`config.mk`:
```
export PLATFORM = asap7
export DESIGN_NAME = carregador_ram
export DESIGN_NICKNAME = d
export VERILOG_FILES = /design/src/rtl/carregador_ram.sv
export SDC_FILE = /design/constraint.sdc
export NUM_CORES = 1
export LEC_CHECK = 0
export CAP_MARGIN = 20
export CORE_UTILIZATION = 30
export CORNER = TC
export CTS_BUF_LIST = BUFx2_ASAP7_75t_R
export DETAILED_ROUTE_END_ITERATION = 10
export DONT_BUFFER_PORTS = 1
export RECOVER_POWER = 100
export SYNTH_ARGS = -nofsm -noshare
export SYNTH_HDL_FRONTEND = slang
export SYNTH_SLANG_ARGS = --single-unit
```
`constraint.sdc`:
```
# times in ps, capacitances in fF
create_clock -name clock -period 680 [get_ports clock]
set_input_delay 136 -clock clock [delete_from_list [all_inputs] [get_ports clock]]
set_output_delay 136 -clock clock [all_outputs]
set_load 0.5 [all_outputs]
```
`src/rtl/carregador_ram.sv`:
```
// ============================================================================
// carregador_ram
// ----------------------------------------------------------------------------
// Front-end for the 16x8 SAP-1 RAM. It owns the 4-bit memory address register
// and the manual programming path.
//
//   Program mode (programm_run = 0)
//     The raw write push-button is synchronized and debounced. Each accepted
//     press latches the data switches and produces exactly one registered,
//     single-cycle write strobe. The address comes either straight from the
//     address switches or from an auto-incrementing counter.
//
//   Run mode (programm_run = 1)
//     The block behaves as the plain MAR: it loads bus_in[3:0] when MAR_IN is
//     high and otherwise holds. The button is ignored and any in-flight
//     programming sequence is dropped.
//
// Ports
//   clock         system clock, all state changes on the rising edge
//   reset_n       asynchronous active-low reset
//   programm_run  1 = run mode, 0 = program mode
//   MAR_IN        run mode: load out_mar from bus_in[3:0]
//   bus_in        W-bus, only [3:0] is used
//   addr_dip      address switches
//   data_dip      data switches
//   WR_BUTTON     raw bouncing push-button, 1 = pressed
//   auto_inc      1 = out_mar advances after each manual write
//   out_mar       address to the RAM
//   ram_dip       latched write data to the RAM
//   WR_PULSE      single-cycle write strobe to the RAM
//   busy          1 whenever the FSM is outside IDLE
// ============================================================================
module carregador_ram #(
    parameter int DEBOUNCE_CYCLES = 16,
    parameter int CNT_W           = 5
) (
    input  logic       clock,
    input  logic       reset_n,
    input  logic       programm_run,
    input  logic       MAR_IN,
    input  logic [7:0] bus_in,
    input  logic [3:0] addr_dip,
    input  logic [7:0] data_dip,
    input  logic       WR_BUTTON,
    input  logic       auto_inc,
    output logic [3:0] out_mar,
    output logic [7:0] ram_dip,
    output logic       WR_PULSE,
    output logic       busy
);

    typedef enum logic [2:0] {
        IDLE,
        DEB_PRESS,
        SETUP,
        WRITE,
        WAIT_REL,
        DEB_REL
    } state_t;

    // The debounce counter is compared against the value it holds on the
    // edge that brings it to DEBOUNCE_CYCLES, so the terminal value is one
    // less than the required stable count.
    localparam logic [CNT_W-1:0] DEB_LAST = CNT_W'(DEBOUNCE_CYCLES - 1);

    state_t           state;
    logic [CNT_W-1:0] cnt;
    logic             s1;
    logic             s2;
    logic             auto_inc_q;

    // Only the low nibble of the bus addresses the 16-word RAM.
    logic             unused_bus;
    assign unused_bus = ^bus_in[7:4];

    // ------------------------------------------------------------------------
    // Two-flop synchronizer for the asynchronous push-button. Everything
    // downstream looks at s2 only.
    // ------------------------------------------------------------------------
    always_ff @(posedge clock or negedge reset_n) begin
        if (!reset_n) begin
            s1 <= 1'b0;
            s2 <= 1'b0;
        end else begin
            s1 <= WR_BUTTON;
            s2 <= s1;
        end
    end

    // ------------------------------------------------------------------------
    // History of auto_inc, used to spot the 0->1 edge that seeds the address
    // counter from the switches.
    // ------------------------------------------------------------------------
    always_ff @(posedge clock or negedge reset_n) begin
        if (!reset_n) begin
            auto_inc_q <= 1'b0;
        end else begin
            auto_inc_q <= auto_inc;
        end
    end

    // ------------------------------------------------------------------------
    // Programming FSM with registered outputs.
    //
    // A press must be stable for DEBOUNCE_CYCLES synchronized cycles before it
    // is accepted; the data switches are captured on the accepting edge. SETUP
    // gives the RAM one quiet cycle with address and data settled, WRITE is
    // the strobe cycle, and the release must then be stable for the same
    // number of cycles before another press can be seen. Holding the button
    // simply parks the FSM in WAIT_REL, so a long press yields one strobe.
    //
    // busy and WR_PULSE are driven from the transition itself, which keeps
    // them glitch-free flop outputs that track the state register exactly.
    //
    // Run mode overrides everything and returns to IDLE on the next edge;
    // this also covers the case of run mode arriving on the edge that would
    // have entered WRITE, so no strobe escapes.
    // ------------------------------------------------------------------------
    always_ff @(posedge clock or negedge reset_n) begin
        if (!reset_n) begin
            state    <= IDLE;
            cnt      <= '0;
            ram_dip  <= 8'h00;
            WR_PULSE <= 1'b0;
            busy     <= 1'b0;
        end else if (programm_run) begin
            state    <= IDLE;
            cnt      <= '0;
            WR_PULSE <= 1'b0;
            busy     <= 1'b0;
        end else begin
            WR_PULSE <= 1'b0;
            case (state)
                IDLE: begin
                    if (s2) begin
                        state <= DEB_PRESS;
                        cnt   <= '0;
                        busy  <= 1'b1;
                    end else begin
                        busy  <= 1'b0;
                    end
                end

                DEB_PRESS: begin
                    if (!s2) begin
                        state <= IDLE;
                        cnt   <= '0;
                        busy  <= 1'b0;
                    end else if (cnt == DEB_LAST) begin
                        state   <= SETUP;
                        cnt     <= '0;
                        ram_dip <= data_dip;
                    end else begin
                        cnt <= cnt + 1'b1;
                    end
                end

                SETUP: begin
                    state    <= WRITE;
                    WR_PULSE <= 1'b1;
                end

                WRITE: begin
                    state <= WAIT_REL;
                end

                WAIT_REL: begin
                    if (!s2) begin
                        state <= DEB_REL;
                        cnt   <= '0;
                    end
                end

                DEB_REL: begin
                    if (s2) begin
                        state <= WAIT_REL;
                        cnt   <= '0;
                    end else if (cnt == DEB_LAST) begin
                        state <= IDLE;
                        cnt   <= '0;
                        busy  <= 1'b0;
                    end else begin
                        cnt <= cnt + 1'b1;
                    end
                end

                default: begin
                    state <= IDLE;
                    cnt   <= '0;
                    busy  <= 1'b0;
                end
            endcase
        end
    end

    // ------------------------------------------------------------------------
    // Memory address register.
    //
    // Run mode: classic MAR, load from the bus on MAR_IN.
    // Program mode, auto_inc=0: follow the address switches while IDLE and
    //   freeze during a write sequence so the switches cannot move the
    //   address under an in-progress strobe.
    // Program mode, auto_inc=1: the register becomes a counter seeded from
    //   the switches on the rising edge of auto_inc and advanced (mod 16) as
    //   the FSM leaves WRITE. The seed wins if both happen on the same edge.
    //   Coming back from run mode the counter keeps whatever the MAR held.
    // ------------------------------------------------------------------------
    always_ff @(posedge clock or negedge reset_n) begin
        if (!reset_n) begin
            out_mar <= 4'h0;
        end else if (programm_run) begin
            if (MAR_IN) begin
                out_mar <= bus_in[3:0];
            end
        end else if (auto_inc) begin
            if (!auto_inc_q) begin
                out_mar <= addr_dip;
            end else if (state == WRITE) begin
                out_mar <= out_mar + 4'd1;
            end
        end else if (state == IDLE) begin
            out_mar <= addr_dip;
        end
    end

endmodule

```
# Word level (Yosys, flattened, before mapping)

Cells that the tools add are included.
Widths: inputs -> output; s select.

Register bits: 25
Input bits: 26

Mux-type cells: 29
Add/subtract/negate cells: 2
Bitwise gates (word level): 1
Equal/unequal tests: 17
Reductions and logical operators: 9

Operator list:

| cell                | count |
|---|---|
| $mux 5              | 6 |
| $pmux 5 s5          | 1 |
| $mux 4              | 6 |
| $mux 3              | 7 |
| $pmux 3 s6          | 1 |
| $ne 3x3->1 const B  | 5 |
| $reduce_and 4->1    | 3 |
| $ne 4x4->1 const B  | 2 |
| $mux 1              | 7 |
| $eq 3x2->1 const B  | 2 |
| $eq 3x3->1 const B  | 2 |
| $ne 2x1->1 const B  | 3 |
| $reduce_and 3->1    | 2 |
| $add 5x1->5 const B | 1 |
| $eq 5x4->1 const B  | 1 |
| $add 4x1->4 const B | 1 |
| $ne 4x3->1 const B  | 1 |
| $pmux 1 s4          | 1 |
| $eq 3x1->1 const B  | 1 |
| $logic_not 3->1     | 1 |
| $reduce_bool 3->1   | 1 |
| $reduce_or 3->1     | 1 |
| $reduce_or 2->1     | 1 |
| $not 1->1           | 1 |

# Logic depth before layout (Yosys ltp)

Gate-level depths: netlist of the first run.

Depth after elaboration: 5
Depth in mapped cells: 7
Mapped depth without buffers: 5

# Worst setup path after synthesis of the first run

OpenSTA, ideal clock, no wires.

Path type: input-to-reg
From: input programm_run
To: register cnt[1]
Stages: 5
Buffers on the path: 1
Setup slack: 365.8 ps
Data required time: 651.8 ps
Arrival: 286.0 ps
Cell sequence: BUFx2 -> OR4x1 -> OR2x2 -> AO21x1 -> OAI21x1

Longest elaborated chain between the ends: 2
Elaborated cells between the ends (all ways): 5
Those cells by class: eq/ne: 3; mux: 1; reduce/logical: 1

Ends and longest elaborated chain:

| item                                                             | RTL line | text |
|---|---|---|
| from (decl)                                                      | 39       | `input logic programm_run,` |
| $ne 3x3->1 (no source line) / $ne 2x1->1 (equally long branches) | -        |  |
| $reduce_and 3->1 (no source line)                                | -        |  |
| to (signal assigned)                                             | 154      | `cnt <= cnt + 1'b1;` |
| to (signal assigned)                                             | 183      | `cnt <= cnt + 1'b1;` |
| to (decl)                                                        | 67       | `logic [CNT_W-1:0] cnt;` |

Several ways; a longest one is shown, not always the timed one.
A chain may end at the register's enable or synchronous reset.

# Worst setup path after layout of the first run

From: register cnt[0]
To: register ram_dip[6]

Longest elaborated chain between the ends: 2

Ends and longest elaborated chain:

| item                              | RTL line | text |
|---|---|---|
| $eq 5x4->1                        | 149      | `end else if (cnt == DEB_LAST) begin` |
| $reduce_and 4->1 (no source line) | -        |  |
| to (signal assigned)              | 152      | `ram_dip <= data_dip;` |
| to (decl)                         | 47       | `output logic [7:0] ram_dip,` |

No other way between the ends.

==> results.yml, run 1 <==
yosys:
  yosys.area.top_type_share: 0.464
  ys_seq_area_frac: 0.464
  synthFlopType: "DFFASRHQNx1"
  yosysWarnings: 1
  yosysTopAreaCell: "DFFASRHQNx1"
  synthCells: 149
  syn_area_um2: 20.4
  syn_area_per_cell_um2: 0.137
  ys_ff_latch: 25
  yosysMostFrequentCell: "INVx1"
  ys_types: 28
  synthArstFlopShare: 1.00
  synth_area_leaders: "DFFASRHQNx1 46%, OA21x2 7.0%, INVx1 6.0%, NAND2x1 5.6%, AO21x1 3.9%"
  synthTopCellsByCount: "28 x INVx1, 25 x DFFASRHQNx1, 14 x OA21x2"
pwr:
  p_leak_nw: 13.4
  pwr-share-clk: 0.288
  peakVddDrop_mv: 0.698
  p_sw_frac: 0.323
  switchingPower_mw: 0.0220
  p_comb_frac: 0.175
  p_int_mw: 0.0461
  cellPowerDensity_mw_per_mm2: 2980
  seq_power_share: 0.538
clock_network:
  cts_resized: 0
  cts_buffers: 3
  htree_num_levels: 1
  cts.path.max_buffers: 2
  clockRootBuffer: "BUFx2"
  cts_tree: "done"
  postCtsHoldBufs: 0
  cts.sinks: 25
  insertion_delay_ps: 52
  cts_setup_buffers: 0
  path_clk_slew_ps: 46
detailed_routing:
  wl_m2_um: 145
  antenna_left: 0
  wl_m3_um: 175
  dr.pass1.iters: 3
  post_drt_wl_per_cell_um: 1.61
  route.m4.wl_um: 27
  maxUsedRoutingLayer: "M5"
  drt-vias-per-instance: 5.80
  wl_um: 372
  vias: 1339
  drc: 0
  drtIter0Drc: 41
floorplan:
  fp.dieArea_um2: 105
  fp.dieW_um: 10.3
  chipHeight_um: 10.3
  ios: 40
  initial_core_util: 0.307
  core_um2: 66.5
  num_rows: 30
min_path:
  min_path_type: "flip-flop to flip-flop"
  min_from: "s1$_DFF_PN0_"
  holdPathStages: 1
sta:
  hold_viol: 0
  hold_ws_ps: 45.3
  fin_crit_ps: 345
  setup_viol: 0
  slew_viol_final: 0
  worst_pin_slew_ps: 143
  min_period_over_period: 0.508
  tns_ps: 0
  rsz0062_at_grt: "false"
  fmax_mhz: 2890
  clock_skew_ps: 6.53
  slew_headroom: 0.553
  finalWorstSetupSlack_ps: 335
grt:
  grt_max_degree: 26
  grt-ovfl-total: 0
  grt_pass1_vias: 1341
  grtUsageTotal: 0.0467
  grt_pass1_wl_um: 624
worst_setup_path:
  cp_cell_sequence: "OR4x1, OR3x1, OR5x1, NAND2x1, OA21x2"
  setup.worst_path.start: "cnt[0]$_DFFE_PN0P_"
  critPathBufInv: 0
  crit_fanout: 16
  cp_num_cells: 5
  rr_worst_depth: 5
  worstPathArrival_ps: 384
  cp-end-kind: "flip-flop"
  crit_required_ps: 718
  slowest_stage: "OR5x1"
  path_delay_family: "simple AND/OR/NAND/NOR gates"
  critPathMaxStageDelay_ps: 100
  worst_setup_path_start_kind: "flip-flop"
  critPathKind: "flip-flop to flip-flop"
  r2r_start: "cnt[0]$_DFFE_PN0P_"
cells_and_area:
  drive_above_1_share: 0.193
  final.fill_count: 345
  diodes: 0
  fin_nets: 198
  area_growth_pct: 11.6
run:
  cap_violations: 0
placement:
  preCtsSetupSlack_ps: 338
  gp_congestion: 0.543
  io_buffers: 0
  hpwl_um: 273
status:
  status: "finished, final reports clean"
[logic make-up after synthesis]
logic type,count (synthesis),share of synthesized area
compound gates,41,0.223
buf+inv,35,0.0970
simple gates,45,0.199
flops,25,0.464
xor+xnor,2,0.0157
other cells,1,0.00214
[final cells by class]
type | instances | area [um^2] | share of cell area
Tap cell | 60 | 1.75 | 0.0767
Inverter | 29 | 1.27 | 0.0556
Sequential cell | 25 | 9.48 | 0.415
Tie cell | 25 | 1.09 | 0.0479
Clock buffer | 4 | 0.292 | 0.0128
Multi-Input combinational cell | 88 | 8.94 | 0.392
[worst paths after layout]
check                           slack (ps)                endpoint
worst min-delay path                    45            s2$_DFF_PN0_
worst max register to register         335  ram_dip[6]$_DFFE_PN0P_
max in group asynchronous              609      cnt[2]$_DFFE_PN0P_
worst max-delay path                   335  ram_dip[6]$_DFFE_PN0P_
min in group asynchronous               51        busy$_DFFE_PN0P_
worst min register to register          45            s2$_DFF_PN0_
[sequential cells by signal, indices dropped and copies added (netlist names)]
name / count
WR_PULSE: 1
state: 3
s1: 1
auto_inc_q: 1
ram_dip: 8
out_mar: 4
busy: 1
s2: 1
cnt: 5
[stage by stage]
step	cells	instance area (um^2)	util	total power [mW]
2_1_floorplan	173	21.5	-	0.0489
3_3_place_gp	227	22.5	0.339	0.0496
3_5_place_dp	227	22.5	0.339	0.0498
4_1_cts	231	22.8	0.343	0.0687
5_1_grt	231	22.8	0.343	0.0705
6_report	231	22.8	0.343	0.0681
[placed cells by master, fill, tap and decap left out, types with 3 or more instances in the layout]
cell / instances
INVx1: 29
DFFASRHQNx1: 25
TIEHIx1: 25
OA21x2: 14
NAND2x1: 13
AO21x1: 9
OR3x1: 6
AND3x1: 6
OR2x2: 6
NOR2x1: 5
OA211x2: 5
AND4x1: 4
BUFx2: 4
OR4x1: 3
OAI21x1: 3
[per-layer routing]
metal | GRT usage | vias to the layer above
M1 | - | 516
M3 | 0.0910 | 67
M6 | 0 | 0
M4 | 0.0135 | 26
M5 | 0.0199 | 0
M2 | 0.104 | 730
M7 | 0 | -
[power groups by stage]
stage                     Combinational, mW  Sequential [mW]  Clock (mW)
after global placement               0.0119           0.0377           0
after CTS                            0.0120           0.0366      0.0202
final                                0.0119           0.0366      0.0196
after floorplan                      0.0114           0.0374           0
after detailed placement             0.0120           0.0378           0
after global routing                 0.0129           0.0368      0.0207
Note: power is estimated with default switching activity, not from simulation.
==> inputs of run 2 (changes only) <==
Settings changed: ABC_AREA set to 1.
Clock period 680 ps to 320 ps, I/O delays scaled along.
==> results.yml, run 2 <==
yosys:
  syn_area_um2: 22.4
  synthArstFlopShare: 1.00
  synth_area_leaders: "DFFASRHQNx1 42%, NAND2x1 8.2%, NOR2x1 7.4%, AOI21x1 6.8%, OA21x2 5.0%"
  ys_ff_latch: 25
  synthCells: 161
  ys_seq_area_frac: 0.423
  ys_types: 24
  yosys.area.top_type_share: 0.423
  yosysWarnings: 1
  syn_area_per_cell_um2: 0.139
  synthFlopType: "DFFASRHQNx1"
  yosysTopAreaCell: "DFFASRHQNx1"
  synthTopCellsByCount: "25 x DFFASRHQNx1, 23 x INVx1, 21 x NAND2x1"
  yosysMostFrequentCell: "DFFASRHQNx1"
clock_network:
  cts_resized: 0
  insertion_delay_ps: 49
  path_clk_slew_ps: 42
  postCtsHoldBufs: 3
  cts_setup_buffers: 0
  cts.sinks: 25
  cts_tree: "done"
  htree_num_levels: 1
  clockRootBuffer: "BUFx2"
  cts_buffers: 3
  cts.path.max_buffers: 2
cells_and_area:
  largest_reg_flops: 8
  diodes: 0
  drive_above_1_share: 0.206
  area_growth_pct: 12.0
  largestRegisters: "ram_dip x8, cnt x5, out_mar x4"
  top_register: "ram_dip"
  final_cell_mix: "25 x DFFASRHQNx1, 25 x TIEHIx1, 25 x INVx1"
  design_area_um2: 25.1
  fin_nets: 216
  fin_cells: 251
  fin_util: 0.349
pwr:
  p_sw_frac: 0.394
  p_int_mw: 0.111
  p_comb_frac: 0.316
  pwr-share-clk: 0.208
  switchingPower_mw: 0.0721
  power_mw: 0.183
  cellPowerDensity_mw_per_mm2: 7290
  seq_power_share: 0.475
  peakVddDrop_mv: 2.33
  p_leak_nw: 15.9
sta:
  slew_viol_final: 0
  tns_ps: 0
  fin_crit_ps: 287
  hold_ws_ps: 5.87
  clock_skew_ps: 4.22
  slew_headroom: 0.652
  worst_pin_slew_ps: 111
  min_period_over_period: 0.897
  finalWorstSetupSlack_ps: 32.9
  hold_viol: 0
  setup_viol: 0
  rsz0062_at_grt: "false"
  fmax_mhz: 3480
worst_setup_path:
  critPathKind: "flip-flop to flip-flop"
  worstPathArrival_ps: 326
  worst_setup_path_start_kind: "flip-flop"
  crit_required_ps: 359
  cp-end-kind: "flip-flop"
  crit_fanout: 16
floorplan:
  fp.dieArea_um2: 113
  chipHeight_um: 10.6
  fp.dieW_um: 10.6
  core_um2: 71.9
  initial_core_util: 0.312
  ios: 40
  num_rows: 31
grt:
  grt_pass1_vias: 1254
  grt_pass1_wl_um: 588
  gr-usage-m4: 0.0270
  grt-ovfl-total: 0
  grtUsageTotal: 0.0408
  grt_max_degree: 26
  globalRoute.busiestLayer: "M2"
  grt_use_m3: 0.0694
  m2_usage: 0.0945
detailed_routing:
  wl_um: 358
  vias: 1288
  drtIter0Drc: 11
  wl_m3_um: 150
  dr.pass1.iters: 2
  wl_m2_um: 155
  drc: 0
  route.m4.wl_um: 38
  antenna_left: 0
  drt-vias-per-instance: 5.13
  post_drt_wl_per_cell_um: 1.43
placement:
  preCtsSetupSlack_ps: 55.3
  dpl_cell_area_um2: 24.8
  dp_cells: 244
  gp_congestion: 0.516
  io_buffers: 0
  hpwl_um: 287
run:
  cap_violations: 0
status:
  status: "finished, final reports clean"
min_path:
  min_path_type: "primary input to flip-flop"
## run 2: final timing paths
| check | start | cells after the start | slack, ps | endpoint |
|---|---|---|---|---|
| hold reg to reg | s1$_DFF_PN0_ | 1 | 46 | s2$_DFF_PN0_ |
| hold / removal | WR_BUTTON | 1 | 6 | s1$_DFF_PN0_ |
| min in group asynchronous | reset_n | 1 | 22 | cnt[2]$_DFFE_PN0P_ |
| max in group asynchronous | reset_n | 1 | 268 | out_mar[2]$_DFFE_PN0P_ |
| setup / recovery | state[2]$_DFFE_PN0P_ | 6 | 33 | ram_dip[1]$_DFFE_PN0P_ |
| setup reg to reg | state[2]$_DFFE_PN0P_ | 6 | 33 | ram_dip[1]$_DFFE_PN0P_ |
## run 2: layer usage
metal | up-vias | part of all wire
M7 | - | 0
M6 | 0 | 0
M5 | 0 | 0.036
M4 | 10 | 0.11
M3 | 48 | 0.42
M2 | 703 | 0.43
M1 | 527 | -
## run 2: kinds of logic after synthesis
group / share of synthesized area
AO/OA/AOI/OAI: 0.206
XOR/XNOR: 0.0358
buffers and inverters: 0.0852
flip-flops: 0.423
other: 0.00195
AND/OR/NAND/NOR: 0.248
## run 2: power by group through the flow
| stage | Combinational [mW] | Clock, mW | Sequential [mW] |
|---|---|---|---|
| after global routing | 0.0617 | 0.0421 | 0.0877 |
| after global placement | 0.0569 | 0 | 0.0899 |
| final | 0.0579 | 0.0381 | 0.0870 |
| after CTS | 0.0598 | 0.0397 | 0.0872 |
| after detailed placement | 0.0572 | 0 | 0.0900 |
| after floorplan | 0.0549 | 0 | 0.0893 |
## run 2: cell type report
| cell class | count | area, um^2 |
|---|---|---|
| clock buffers | 3 | 0.219 |
| tie cells | 25 | 1.09 |
| multi-input cells | 103 | 10.9 |
| well taps | 62 | 1.81 |
| fillers | 372 | 46.8 |
| repair buffers | 3 | 0.219 |
| clock inverters | 1 | 0.0583 |
| inverters | 29 | 1.36 |
| flip-flops and latches | 25 | 9.48 |
## run 2: critical path: stages (launching register included)
cell	delay (ps)
DFFASRHQNx1	88
INVx1	47
NOR2x2	21
NAND2x1	16
INVx1	21
NAND2x2	43
OA21x2	35
